[config.mk]
export PLATFORM = ihp-sg13g2
export DESIGN_NAME = stall_flush_ctrl
export DESIGN_NICKNAME = d
export VERILOG_FILES = /design/src/rtl/stall_flush_ctrl_pkg.sv /design/src/rtl/stall_flush_ctrl_hz_wait_timer.sv /design/src/rtl/stall_flush_ctrl.sv
export SDC_FILE = /design/constraint.sdc
export NUM_CORES = 1
export LEC_CHECK = 0
export ABC_AREA = 0
export BUFFER_PORTS_ARGS = -buffer_cell sg13g2_buf_2
export CORE_AREA = 20 20 83 86
export CTS_CLUSTER_SIZE = 6
export DETAILED_ROUTE_END_ITERATION = 10
export DIE_AREA = 0 0 103 106
export PLACE_DENSITY = 0.63
export SLEW_MARGIN = 25
export SYNTH_ARGS = -nofsm -noshare
export SYNTH_HDL_FRONTEND = slang
export SYNTH_SLANG_ARGS = --single-unit
[constraint.sdc]
create_clock -name clk -period 1.4 [get_ports clk]
set_input_delay 0.07 -clock clk [delete_from_list [all_inputs] [get_ports clk]]
set_output_delay 0.07 -clock clk [all_outputs]
set_load 0.05 [all_outputs]
[src/rtl/stall_flush_ctrl_pkg.sv]
// Shared pipeline hazard-control types.
//   hz_state_e : wait-state FSM encoding (RUN / MEM_WAIT / TIMEOUT, 2'd3 illegal)
//   hz_ctrl_t  : the seven stall/flush controls driven into the pipeline registers
package stall_flush_ctrl_pkg;

  localparam int unsigned REG_ADDR_W = 5;

  typedef enum logic [1:0] {
    HzRun     = 2'd0,
    HzMemWait = 2'd1,
    HzTimeout = 2'd2
  } hz_state_e;

  typedef struct packed {
    logic stall_f;
    logic stall_d;
    logic stall_e;
    logic stall_m;
    logic flush_d;
    logic flush_e;
    logic flush_w;
  } hz_ctrl_t;

  localparam hz_ctrl_t HzCtrlNone = '0;

  // Freeze F..M and bubble into W while data memory is busy.
  localparam hz_ctrl_t HzCtrlMemStall = '{stall_f: 1'b1, stall_d: 1'b1, stall_e: 1'b1,
                                          stall_m: 1'b1, flush_d: 1'b0, flush_e: 1'b0,
                                          flush_w: 1'b1};

endpackage

[src/rtl/stall_flush_ctrl_hz_wait_timer.sv]
// hz_wait_timer: saturating count of consecutive memory-wait cycles.
// Ports:
//   clk, rst_n : clock, asynchronous active-low reset
//   clr        : counter <- 0 (highest priority)
//   load       : counter <- 1 (first wait cycle)
//   inc        : counter + 1, saturating at all-ones
//   hit        : counter == WAIT_TIMEOUT
module hz_wait_timer #(
  parameter int unsigned WAIT_TIMEOUT = 64,
  parameter int unsigned CNT_W        = 7
) (
  input  logic clk,
  input  logic rst_n,
  input  logic clr,
  input  logic load,
  input  logic inc,
  output logic hit
);

  logic [CNT_W-1:0] cnt_q, cnt_d;

  always_comb begin
    cnt_d = cnt_q;
    if (clr) begin
      cnt_d = '0;
    end else if (load) begin
      cnt_d = CNT_W'(1);
    end else if (inc && (cnt_q != '1)) begin
      cnt_d = cnt_q + CNT_W'(1);
    end
  end

  always_ff @(posedge clk or negedge rst_n) begin
    if (!rst_n) begin
      cnt_q <= '0;
    end else begin
      cnt_q <= cnt_d;
    end
  end

  assign hit = (cnt_q == CNT_W'(WAIT_TIMEOUT));

endmodule

[src/rtl/stall_flush_ctrl.sv]
// stall_flush_ctrl: stall/flush generation for a 5-stage F/D/E/M/W pipeline.
// Handles load-use hazards, taken-branch redirects from E and data-memory waits,
// with a timeout on memory waits that latches a sticky error.
// Ports:
//   clk, rst_n               : clock, asynchronous active-low reset
//   Rs1_D/Rs2_D, UseRs*_D    : decode-stage sources and their use flags
//   Rd_E, MemRead_E, RegWrite_E, PCSrc_E : execute-stage destination/load/redirect
//   MemReq_M, MemReady_M     : M-stage memory access handshake
//   StallF/D/E/M, FlushD/E/W : pipeline register enables/clears
//   mem_timeout              : sticky, wait exceeded WAIT_TIMEOUT
//   state_o                  : FSM state (debug)
// Optional: define STALL_PERF_CNT_EN to add perf_lw_stalls, perf_mem_stalls,
// perf_flushes (32-bit wrapping event counters).
module stall_flush_ctrl
  import stall_flush_ctrl_pkg::*;
#(
  parameter int unsigned WAIT_TIMEOUT = 64,
  parameter int unsigned CNT_W        = 7
) (
  input  logic                  clk,
  input  logic                  rst_n,
  input  logic [REG_ADDR_W-1:0] Rs1_D,
  input  logic [REG_ADDR_W-1:0] Rs2_D,
  input  logic                  UseRs1_D,
  input  logic                  UseRs2_D,
  input  logic [REG_ADDR_W-1:0] Rd_E,
  input  logic                  MemRead_E,
  input  logic                  RegWrite_E,
  input  logic                  PCSrc_E,
  input  logic                  MemReq_M,
  input  logic                  MemReady_M,
  output logic                  StallF,
  output logic                  StallD,
  output logic                  StallE,
  output logic                  StallM,
  output logic                  FlushD,
  output logic                  FlushE,
  output logic                  FlushW,
  output logic                  mem_timeout,
  output logic [1:0]            state_o
`ifdef STALL_PERF_CNT_EN
  ,
  output logic [31:0]           perf_lw_stalls,
  output logic [31:0]           perf_mem_stalls,
  output logic [31:0]           perf_flushes
`endif
);

  hz_state_e state_q, state_d;
  hz_ctrl_t  run_ctrl, ctrl;
  logic      lw_haz, mem_hold;
  logic      run_lw, run_br;
  logic      timeout_q, timeout_d;
  logic      tmr_clr, tmr_load, tmr_inc, tmr_hit;

  // x0 is hard-wired zero, so it can never be a real producer.
  assign lw_haz = MemRead_E & RegWrite_E & (Rd_E != '0) &
                  ((UseRs1_D & (Rs1_D == Rd_E)) | (UseRs2_D & (Rs2_D == Rd_E)));
  assign mem_hold = MemReq_M & ~MemReady_M;

  // Redirect beats load-use: the dependent instruction is squashed anyway.
  assign run_br = ~mem_hold & PCSrc_E;
  assign run_lw = ~mem_hold & ~PCSrc_E & lw_haz;

  always_comb begin
    run_ctrl = HzCtrlNone;
    if (mem_hold) begin
      // Branch in E is frozen with the rest of the pipe, not flushed.
      run_ctrl = HzCtrlMemStall;
    end else if (run_br) begin
      run_ctrl.flush_d = 1'b1;
      run_ctrl.flush_e = 1'b1;
    end else if (run_lw) begin
      run_ctrl.stall_f = 1'b1;
      run_ctrl.stall_d = 1'b1;
      run_ctrl.flush_e = 1'b1;
    end
  end

  always_comb begin
    ctrl      = run_ctrl;
    state_d   = state_q;
    timeout_d = timeout_q;
    tmr_clr   = 1'b0;
    tmr_load  = 1'b0;
    tmr_inc   = 1'b0;
    unique case (state_q)
      HzRun: begin
        if (mem_hold) begin
          state_d  = HzMemWait;
          tmr_load = 1'b1;
        end
      end
      HzMemWait: begin
        // Release is combinational: RUN rules already apply in the ready cycle.
        if (!mem_hold) begin
          state_d = HzRun;
          tmr_clr = 1'b1;
        end else if (tmr_hit) begin
          state_d   = HzTimeout;
          timeout_d = 1'b1;
        end else begin
          tmr_inc = 1'b1;
        end
      end
      HzTimeout: begin
        ctrl = HzCtrlMemStall;
      end
      default: begin
        state_d = HzRun;
        tmr_clr = 1'b1;
      end
    endcase
  end

  always_ff @(posedge clk or negedge rst_n) begin
    if (!rst_n) begin
      state_q   <= HzRun;
      timeout_q <= 1'b0;
    end else begin
      state_q   <= state_d;
      timeout_q <= timeout_d;
    end
  end

  hz_wait_timer #(
    .WAIT_TIMEOUT(WAIT_TIMEOUT),
    .CNT_W       (CNT_W)
  ) u_wait_timer (
    .clk  (clk),
    .rst_n(rst_n),
    .clr  (tmr_clr),
    .load (tmr_load),
    .inc  (tmr_inc),
    .hit  (tmr_hit)
  );

  assign StallF      = ctrl.stall_f;
  assign StallD      = ctrl.stall_d;
  assign StallE      = ctrl.stall_e;
  assign StallM      = ctrl.stall_m;
  assign FlushD      = ctrl.flush_d;
  assign FlushE      = ctrl.flush_e;
  assign FlushW      = ctrl.flush_w;
  assign mem_timeout = timeout_q;
  assign state_o     = state_q;

`ifdef STALL_PERF_CNT_EN
  logic [31:0] perf_lw_q, perf_mem_q, perf_fl_q;
  logic        not_timeout;

  assign not_timeout = (state_q != HzTimeout);

  always_ff @(posedge clk or negedge rst_n) begin
    if (!rst_n) begin
      perf_lw_q  <= '0;
      perf_mem_q <= '0;
      perf_fl_q  <= '0;
    end else begin
      if (not_timeout && run_lw) perf_lw_q <= perf_lw_q + 32'd1;
      if (ctrl.stall_m)          perf_mem_q <= perf_mem_q + 32'd1;
      if (not_timeout && run_br) perf_fl_q <= perf_fl_q + 32'd1;
    end
  end

  assign perf_lw_stalls  = perf_lw_q;
  assign perf_mem_stalls = perf_mem_q;
  assign perf_flushes    = perf_fl_q;
`endif

endmodule
# Word level (Yosys, flattened, before mapping)
# Index checks and enable logic that the tools add are counted.
# word_totals
regBits,10
in_bits,24
out_inout_bits,10
elab_cells,56
# classes
n_addsub,1
eq_ne,8
n_mux,23
bitwise,14
n_reduce_logical,7
# ops
cell,n
two-way mux 7 bit,4
two-way mux 2 bit,8
equality test 5 bit,2
AND 1 bit,9
two-way mux 1 bit,9
"adder 7 x 1 -> 7 bit, second input constant",1
"equality test 7 bit, second input constant",1
"inequality test 7 bit, second input constant",1
case mux 2 bit (3 select lines),1
AND reduction 3 bit,2
nonzero test 5 bit,1
inverter 1 bit,4
"inequality test 3 bit, second input constant",1
nonzero test 3 bit,1
"equality test 2 x 1 -> 1 bit, second input constant",1
"equality test 2 bit, second input constant",1
zero test 2 bit,1
"inequality test 2 bit, second input constant",1
case mux 1 bit (2 select lines),1
OR reduction 2 bit,1
logical AND 1 bit,1
bitwise OR 1 bit,1

# Longest topological paths before layout
# Gate-level depths: netlist (run 1).
# logic_depth
depth_word,9
depth_mapped,6
ltp_nobuf,5

# Cells and area by module
# A second synthesis (run 1) with hierarchy kept.
# unflattened
cells_unflattened,84
area_unflattened_um2,1250.1
# modules_own_cells
mod,n_inst,cells_per_inst,area_each_um2,seq_area_each_um2
hz_wait_timer,1,40,676.8,342.9
stall_flush_ctrl,1,44,573.3,147.0

# Worst setup path after synthesis (run 1)
# OpenSTA, ideal clock, no wires.
# synth_timing
kind,reg2out
from,"register state_q[0], in the netlist state_o[0]"
to,output FlushE
arrival_ps,1240
t_required_ps,1330
slack_ps,90
stages_incl_launch_ff,6
n_path_buf,0
cell_sequence,dfrbpq_1 inv_1 nand2_1 and2_1 inv_1 a21oi_1
# synth_via
elab_chain_len,2
# synth_rtl
element,line,source
from (decl),stall_flush_ctrl.sv:49,"hz_state_e state_q, state_d;"
from (signal assigned),stall_flush_ctrl.sv:118,state_q <= HzRun;
from (signal assigned),stall_flush_ctrl.sv:121,state_q <= state_d;
equality test 2 bit,stall_flush_ctrl.sv:87,unique case (state_q)
two-way mux 7 bit,stall_flush_ctrl.sv:87,
to (decl),stall_flush_ctrl.sv:37,"output logic FlushE,"
# Every way passes these cells.

# Final worst setup path (run 1)
# layout_timing
from,"register state_q[0], in the netlist state_o[0]"
to,register u_wait_timer.cnt_q[0]
# layout_via
elab_chain_len,4
elab_cells_between_ends,11
classes_between,2 x eq/ne; 5 x mux; 4 x reduce/logical
# layout_rtl
element,line,source
equality test 2 bit (tied with other cells),stall_flush_ctrl.sv:87,
OR reduction 2 bit (no line) / two-way mux 1 bit (equally long branches),-,
case mux 1 bit (2 select lines) (tied with other cells),stall_flush_ctrl.sv:87,
nonzero test 3 bit (no line) / two-way mux 7 bit (equally long branches),-,
to (signal assigned),stall_flush_ctrl_hz_wait_timer.sv:37,cnt_q <= cnt_d;
to (decl),stall_flush_ctrl_hz_wait_timer.sv:20,"logic [CNT_W-1:0] cnt_q, cnt_d;"
# Parallel ways exist; a longest one is shown, timed or not.
# A chain may end at the register's enable or synchronous reset.

==> impl_results.md, run 1 <==
* Max_cap viols at 0
* Worst hold path class: primary input to asynchronous set/reset pin
* DRC viols at 0
* Root Driver: buf_2
* Detail Placement HPWL at 2.507 mm
* Post-synthesis net count at 112
* Core ar. at 3774 sq um
* Starting Density at 34.23%
* Die Footprint at 10920 sq um
* Total clock sinks at 10
* CP delay by family, top: simple AND/OR/NAND/NOR gates
* Least-Margin Pin Slew at 0.2892 ns
* Post-synth design cell area at 1292 sq um
* Final nets at 148
* Die Y at 106 microns
* Setup crit end kind: flop
* Seq cells post-synth at 10
* # IOs at 34
* Share of cells above drive strength 1 at 33.61%
* Area grow syn2layout at 24.16%
* TritonCTS Buffers at 3
* Critical path type: flop to flop
* First-pass GRT wire length at 4.608 mm
* Metal2 wire length at 2.036 mm
* Ys Warns at 1
* Fmax at 0.8435 GHz
* Hold buffer count at CTS at 0
* Initial antenna violation count at 0
* Avg Inst Size Synth at 14.68 sq um
* Most frequent cells in the layout: buf_2, dfrbpq_1, xor2_1
* Port Buf Inserts at 33
* Post-layout util at 42.50%
* Busiest grt layer: Metal2
* Metal4 Usage GRT at 0%
* CTS tree: built
* Final worst setup slack at 0.2144 ns
* Dpl ws at 0.2274 ns
* CP Launch Type: flop
* Fraction of the yosys area taken by sequential cells at 37.92%
* Drt via density at 5.557
* Status: finished clean
* Gpl congestion at 0.4774
* Vias in the first global route at 742
* Final Setup Violations at 0
* Global-route Metal3 utilization at 4.872%
* Metal3 WL post-DR at 941 microns
* Slew margin rel. at 88.47%
* GRT overflow at 0
* Period utilization at 84.68%
* Routed length on Metal4 at 47 microns
* Longest Clk Path Bufs at 2
* Synth cell types at 23
* Setup_tns at 0 ns
* Crit-path cells: inv_1, nor3_2, nand3_1, a21o_1, a22oi_1
* Drt first pass iters at 4
* Largest fanout on the critical path at 6
* Leakage Power at 0.1399 uW
* Slowest-stage cell, CP: dfrbpq_1
* Max Slew Vio Count at 0
* Post-DR wirelength/cell at 24.80 microns
* Most common library cell in the layout ignoring fill and taps: buf_2
* Pins over their fanout limit at 0
* Post-cts repair resize count at 0
* WP data arrival at 1.22 ns
* Horiz. Die Dim at 103 microns
* Crit path time final at 1.186 ns
* Tot GR Track Use at 3.882%
* Pin count of the biggest net entering global routing at 7
* Ant diodes at 0
* Clk_skew at 0.001882 ns
* Max incr delay on CP at 0.26 ns
* Tapcell Cnt at 0
* Antenna Violating Nets Remaining at 0
* Cells after synthesis at 88
* Hold Violations, Final at 0
* DRT iter0 DRCs at 43
* Vias post-DR at 678
* Clock Latency Late Sink at 0.16 ns
* Std cell rows at 16
* RSZ-0062 raised after global routing: false
* Peak supply drop at 3421 uV
* Htree depth at 1
* Worst EP required at 1.44 ns
* Metal2 Use GR at 11.72%
* Worst Path Buf+Inv at 1
* Post-CTS setup repair buffer count at 0
* Total power draw at 608.8 uW
* Pwr Density at 379.6 nW/um^2
* Clock-pin slew on the worst setup and hold paths at 0.06 ns
* DRT Wirelength at 3.025 mm
## final cells by class
cell class / instances / area (sq um)
multi-input cells: 68 / 742.1
clock buffers: 3 / 27.22
inverters: 7 / 38.10
flip-flops and latches: 10 / 489.9
fillers: 251 / 2170
repair buffers: 34 / 306.6
## flip-flops by register name (all words and copies together) (netlist names)
signal,flops
state_o,2
u_wait_timer.cnt_q,7
mem_timeout,1
## synth_stat cells
master / instances / area share, %
or3_1: 3 / 2.9
or2_2: 1 / 0.84
a21oi_1: 6 / 4.2
nor4_1: 4 / 3.4
nor2b_1: 2 / 1.4
and3_1: 3 / 2.9
a21o_1: 2 / 2.0
dfrbpq_1: 10 / 38
nand2b_1: 1 / 0.70
buf_1: 3 / 1.7
nand3_1: 4 / 2.8
inv_1: 7 / 2.9
nand2b_2: 1 / 1.1
xnor2_1: 4 / 4.5
and2_1: 4 / 2.8
nor2_1: 5 / 2.8
a22oi_1: 2 / 1.7
nand2_1: 5 / 2.8
xor2_1: 9 / 10
nand4_1: 3 / 2.5
nor3_2: 2 / 2.5
or3_2: 1 / 1.1
o21ai_1: 6 / 4.2
## path summary, 6_finish.rpt
path | start | end | slack, ns | cells past startpoint
min | rst_n | u_wait_timer.cnt_q[1] | 0.12 | 1
max in group asynchronous | rst_n | u_wait_timer.cnt_q[6] | 1.05 | 2
min reg2reg | mem_timeout | mem_timeout | 0.29 | 1
min in group clk | MemReq_M | state_o[0] | 0.19 | 4
max reg2reg | state_o[0] | u_wait_timer.cnt_q[0] | 0.21 | 5
max | state_o[0] | u_wait_timer.cnt_q[0] | 0.21 | 5
## metal layers
| metal | part of all wire (%) | vias to the layer above |
|---|---|---|
| Metal3 | 31 | 8 |
| Metal1 | - | 377 |
| Metal2 | 67 | 293 |
| Metal5 | 0 | - |
| Metal4 | 1.6 | 0 |
## worst register-to-register path, stage delays in order (launching register included)
cell and delay, ns:
dfrbpq_1 0.26, inv_1 0.13, nor3_2 0.21, nand3_1 0.23, a21o_1 0.17, a22oi_1 0.08
## power breakdown
group / switching [uW] / internal, uW
Clock: 58.7 / 42.7
Combinational: 60.4 / 46.2
Sequential: 7.57 / 393
Total: 127 / 482
## cell families (layout without fill, tap and decap cells)
family                 after synthesis  count (layout)  synth area share (%)
flip-flops                          10              10                 37.92
buffers and inverters               10              44                 4.635
AO/OA/AOI/OAI                       16              16                 12.07
XOR/XNOR                            13              13                 14.61
AND/OR/NAND/NOR                     39              39                 30.76
## through the flow
step / area (sq um) / hold slack, ns / cells
4_1_cts: 1604 / 0.1171 / 122
2_1_floorplan: 1292 / 0.1670 / 88
3_5_place_dp: 1577 / 0.2761 / 119
6_report: 1604 / 0.1179 / 122
5_1_grt: 1604 / 0.1069 / 122
3_3_place_gp: 1577 / 0.2746 / 119
Power figures use the tool's default switching activity.
==> run 2: changes to the inputs <==
PLACE_DENSITY = 0.65   (was 0.63)
clock period = 1.06 ns   (was 1.4 ns; I/O delays follow)
==> impl_results.md, run 2 (synthesized netlist as in run 1, its figures left out) <==
* Tapcell Cnt at 0
* Pin count of the biggest net entering global routing at 9
* Peak supply drop at 2888 uV
* Final nets at 166
* Pwr Density at 466.2 nW/um^2
* Status: finished clean
* Most flop-heavy register: u_wait_timer.cnt_q
* Max Slew Vio Count at 0
* Pins over their fanout limit at 0
* Clock-pin slew on the worst setup and hold paths at 0.06 ns
* Area grow syn2layout at 39.05%
* Least-Margin Pin Slew at 0.2542 ns
* Antenna Violating Nets Remaining at 0
* CP Launch Type: primary input
* Starting Density at 34.23%
* # IOs at 34
* DP Area at 1704 sq um
* Longest Clk Path Bufs at 2
* Worst hold path class: primary input to asynchronous set/reset pin
* CTS tree: built
* Setup crit end kind: output pin
* Fin area at 1796 sq um
* DRT Wirelength at 3.297 mm
* Worst EP required at 1.01 ns
* Htree depth at 1
* WP data arrival at 0.96 ns
* Most frequent cells in the layout: buf_2, buf_1, xor2_1
* Critical path type: primary input to output pin
* Die Footprint at 10920 sq um
* Max FFs per register at 7
* GRT overflow at 0
* Crit path time final at 1.011 ns
* Final Setup Violations at 0
* Std cell rows at 16
* Horiz. Die Dim at 103 microns
* Clock Latency Late Sink at 0.16 ns
* Drt via density at 5.447
* Initial antenna violation count at 0
* Total clock sinks at 10
* Hold buffer count at CTS at 0
* Detail Placement HPWL at 2.702 mm
* Post-DR wirelength/cell at 23.38 microns
* Vias in the first global route at 798
* Fmax at 0.9895 GHz
* Clk_skew at 0.004129 ns
* Tot GR Track Use at 4.296%
* Setup_tns at 0 ns
* Ant diodes at 0
* First-pass GRT wire length at 5.054 mm
* Slew margin rel. at 89.86%
* Share of cells above drive strength 1 at 36.88%
* Die Y at 106 microns
* Root Driver: buf_2
* Final worst setup slack at 0.04935 ns
* Gpl congestion at 0.5845
* Drt first pass iters at 4
* Dpl ws at 0.01887 ns
* DRC viols at 0
* Post-Layout Cell Count at 141
* Hold Violations, Final at 0
* Period utilization at 95.34%
* TritonCTS Buffers at 3
* Port Buf Inserts at 33
* DRT iter0 DRCs at 58
* Largest fanout on the critical path at 3
* WHS at 0.06238 ns
* Leakage Power at 0.1353 uW
* Max_cap viols at 0
* Most common library cell in the layout ignoring fill and taps: buf_2
* Dpl cells at 135
* Core ar. at 3774 sq um
* Vias post-DR at 768
## run 2: cell types whose count changed in the layout (fill, tap and decap cells not counted), moves of 2 or more
cell / previous run / this run
buf_1: 1 / 19
buf_4: 0 / 2
dfrbpq_1: 10 / 5
dfrbpq_2: 0 / 5
nor4_1: 4 / 2
nor4_2: 0 / 2
## run 2: cell type report
class	count	area [sq um]
fill	222	1978
multi-input combinational	68	772.9
sequential	10	499.0
timing repair buffer	52	450.0
inverter	7	39.92
clock buffer	4	34.47
## run 2: per-layer routing
metal / track usage, % / vias to the layer above / wire length, microns
Metal5: 0 / - / 0
Metal4: 0 / 0 / 60
Metal3: 6.386 / 15 / 1379
Metal2: 11.59 / 337 / 1857
Metal1: - / 416 / -
## run 2: report_power, final
group	internal [uW]	switching [uW]	total, uW
clock network	67.0	85.1	152
logic	69.9	91.8	162
registers	520	3.85	524
## run 2: worst max-delay path, cell delays in order
cell and delay [ns]:
buf_2 0.08, xor2_1 0.10, nor4_1 0.17, a22oi_1 0.14
nor4_2 0.16, nand2b_1 0.11, buf_2 0.15
## run 2: worst paths after layout
path                                  startpoint               endpoint  slack (ns)  cells past startpoint
max                                      Rd_E[3]                 StallF        0.05                      7
min                                        rst_n             state_o[0]        0.06                      1
max reg2reg                u_wait_timer.cnt_q[5]  u_wait_timer.cnt_q[1]        0.05                      6
min reg2reg                          mem_timeout            mem_timeout        0.30                      1
max in group asynchronous                  rst_n  u_wait_timer.cnt_q[0]        0.68                      2
min in group clk                        MemReq_M  u_wait_timer.cnt_q[4]        0.24                      6
## run 2: through the flow
step / total power (uW) / utilization, %
floorplan: 620.2 / -
global placement: 685.3 / 45.14
detailed placement: 688.8 / 45.14
CTS: 834.4 / 46.06
global route: 869.8 / 47.60
finish: 837.5 / 47.60
## run 2: timing repair
item	4_1_cts	5_1_grt
gates resized for setup	0	10
setup buffers	0	2
hold endpoints to repair	0	0
endpoints found under the setup margin	0	13
==> run 3: changes to the inputs <==
PLACE_DENSITY = unset   (was 0.65)
SYNTH_HIERARCHICAL = 1   (was unset)
==> impl_results.md, run 3 <==
* Vias post-DR at 728
* Fmax at 0.9806 GHz
* DRC viols at 0
* Most frequent cells in the layout: buf_2, buf_1, xor2_1, a21oi_1, dfrbpq_1
* Dpl ws at 0.02681 ns
* Cell mode on critical path: nor3_2
* Drt first pass iters at 4
* Pwr Density at 478.9 nW/um^2
* Seq cells post-synth at 10
* Predominant post-synthesis flop cell: dfrbpq_1
* Crit-path cells: or4_1, nor4_2, nor3_2, and3_2, and4_1, nor3_2
* Die Y at 106 microns
* Htree depth at 1
* Area contributors post-synth: dfrbpq_1, xor2_1, a21oi_1
* Longest Clk Path Bufs at 2
* Status: finished clean
* DRT iter0 DRCs at 52
* Post-DR wirelength/cell at 22.49 microns
* R2r worst-path depth at 6
* Drt via density at 5.353
* Max_cap viols at 0
* RSZ-0062 raised after global routing: true
* Final Setup Violations at 0
* Tapcell Cnt at 0
* Final worst setup slack at 0.04021 ns
* Most flop-heavy register: u_wait_timer/cnt_q
* Max Slew Vio Count at 0
* Max incr delay on CP at 0.21 ns
* Avg Inst Size Synth at 14.88 sq um
* Fraction of the yosys area taken by sequential cells at 39.19%
* Pins over their fanout limit at 0
* Setup_tns at 0 ns
* Slew margin rel. at 93.95%
* Most common cell in the netlist: dfrbpq_1
* Post-synthesis net count at 108
* Gpl congestion at 0.4806
* Max FFs per register at 7
* First-pass GRT wire length at 4.766 mm
* Leakage Power at 0.1331 uW
* DRT Wirelength at 3.059 mm
* Worst Path Buf+Inv at 0
* CP delay by family, top: simple AND/OR/NAND/NOR gates
* Period utilization at 96.21%
* Post-synth design cell area at 1250 sq um
* Ys Warns at 4
* Peak supply drop at 1900 uV
* Critical path type: flop to flop
* Most frequent cells after synthesis: dfrbpq_1, a21oi_1, xor2_1, inv_1, nand2b_1
* Clock-pin slew on the worst setup and hold paths at 0.06 ns
* Std cell rows at 16
* Worst EP required at 1.10 ns
* Clock Latency Late Sink at 0.16 ns
* Cells after synthesis at 84
* Setup crit end kind: flop
* TritonCTS Buffers at 3
* CTS tree: built
* Vias in the first global route at 783
* GRT overflow at 0
* # IOs at 34
* Root Driver: buf_2
* Initial antenna violation count at 0
* R2R Setup Slk at 0.04 ns
* Largest fanout on the critical path at 5
* Post-synth top area cell: dfrbpq_1
* Clk_skew at 0.005710 ns
* Die Footprint at 10920 sq um
* Final nets at 161
* Slowest-stage cell, CP: or4_1
* WHS at 0.1116 ns
* Reg2reg end: u_wait_timer/cnt_q[5]
* Crit path time final at 1.020 ns
* Detail Placement HPWL at 2.543 mm
* Antenna Violating Nets Remaining at 0
* Tot GR Track Use at 4.007%
* Total clock sinks at 10
* FF-to-FF Start: u_wait_timer/cnt_q[5]
* Hold Violations, Final at 0
* Core ar. at 3774 sq um
* Horiz. Die Dim at 103 microns
* Pin count of the biggest net entering global routing at 8
* Top cell type's share of synthesized area at 39.19%
* WP data arrival at 1.06 ns
* Starting Density at 33.13%
* Most common library cell in the layout ignoring fill and taps: buf_2
* Share of cells above drive strength 1 at 36.03%
* Port Buf Inserts at 33
* Worst hold path class: primary input to asynchronous set/reset pin
* Synth cell types at 24
* Area grow syn2layout at 39.33%
* Ant diodes at 0
* CP Launch Type: flop
* Least-Margin Pin Slew at 0.1516 ns
run 3: where the power goes:
| group | switching [uW] | internal (uW) |
|---|---|---|
| clock network | 80.7 | 66.8 |
| registers | 5.53 | 522 |
| logic | 89.9 | 68.8 |
| total | 176 | 658 |
run 3: cells by family (layout without fill, tap and decap cells):
family	Yosys count	after routing	share of synthesized area [%]
compound gates	13	13	9.576
xor+xnor	10	10	11.61
buf+inv	9	61	4.354
flops	10	10	39.19
simple gates	42	42	35.27
run 3: worst max-delay path by stage:
stage                               start                    end  cells after the start
finish              u_wait_timer/cnt_q[5]  u_wait_timer/cnt_q[5]                      6
global route        u_wait_timer/cnt_q[5]  u_wait_timer/cnt_q[5]                      6
CTS                            state_o[0]                 FlushE                      5
detailed placement  u_wait_timer/cnt_q[4]  u_wait_timer/cnt_q[4]                      6
global placement    u_wait_timer/cnt_q[4]  u_wait_timer/cnt_q[4]                      6
floorplan                        Rs2_D[4]                 StallF                      5
run 3: timing repair:
item | in CTS | in global routing
setup endpoints to repair | 1 | 9
resized for setup | 2 | 5
setup buffers | 1 | 5
pin swaps | 3 | 5
hold buffers | 0 | 0
run 3: cell type report:
type	count	area (sq um)
Timing Repair Buffer	51	435.5
Sequential cell	10	495.3
Fill cell	249	2032
Multi-Input combinational cell	65	743.9
Clock buffer	4	34.47
Inverter	6	32.66
run 3: stage by stage:
stage          utilization (%)  instances  total power, uW  area (sq um)
2_1_floorplan                -         84            623.4          1274
3_3_place_gp             43.56        127            688.7          1644
3_5_place_dp             43.56        127            690.5          1644
4_1_cts                  44.86        132            836.7          1693
5_1_grt                  46.15        136            872.0          1742
6_report                 46.15        136            834.2          1742
run 3: per-layer routing:
metal | wire length, microns | up-vias | global-route usage [%]
Metal1 | - | 410 | -
Metal2 | 1933 | 312 | 11.49
Metal3 | 1102 | 6 | 5.464
Metal4 | 23 | 0 | 0
Metal5 | 0 | - | 0
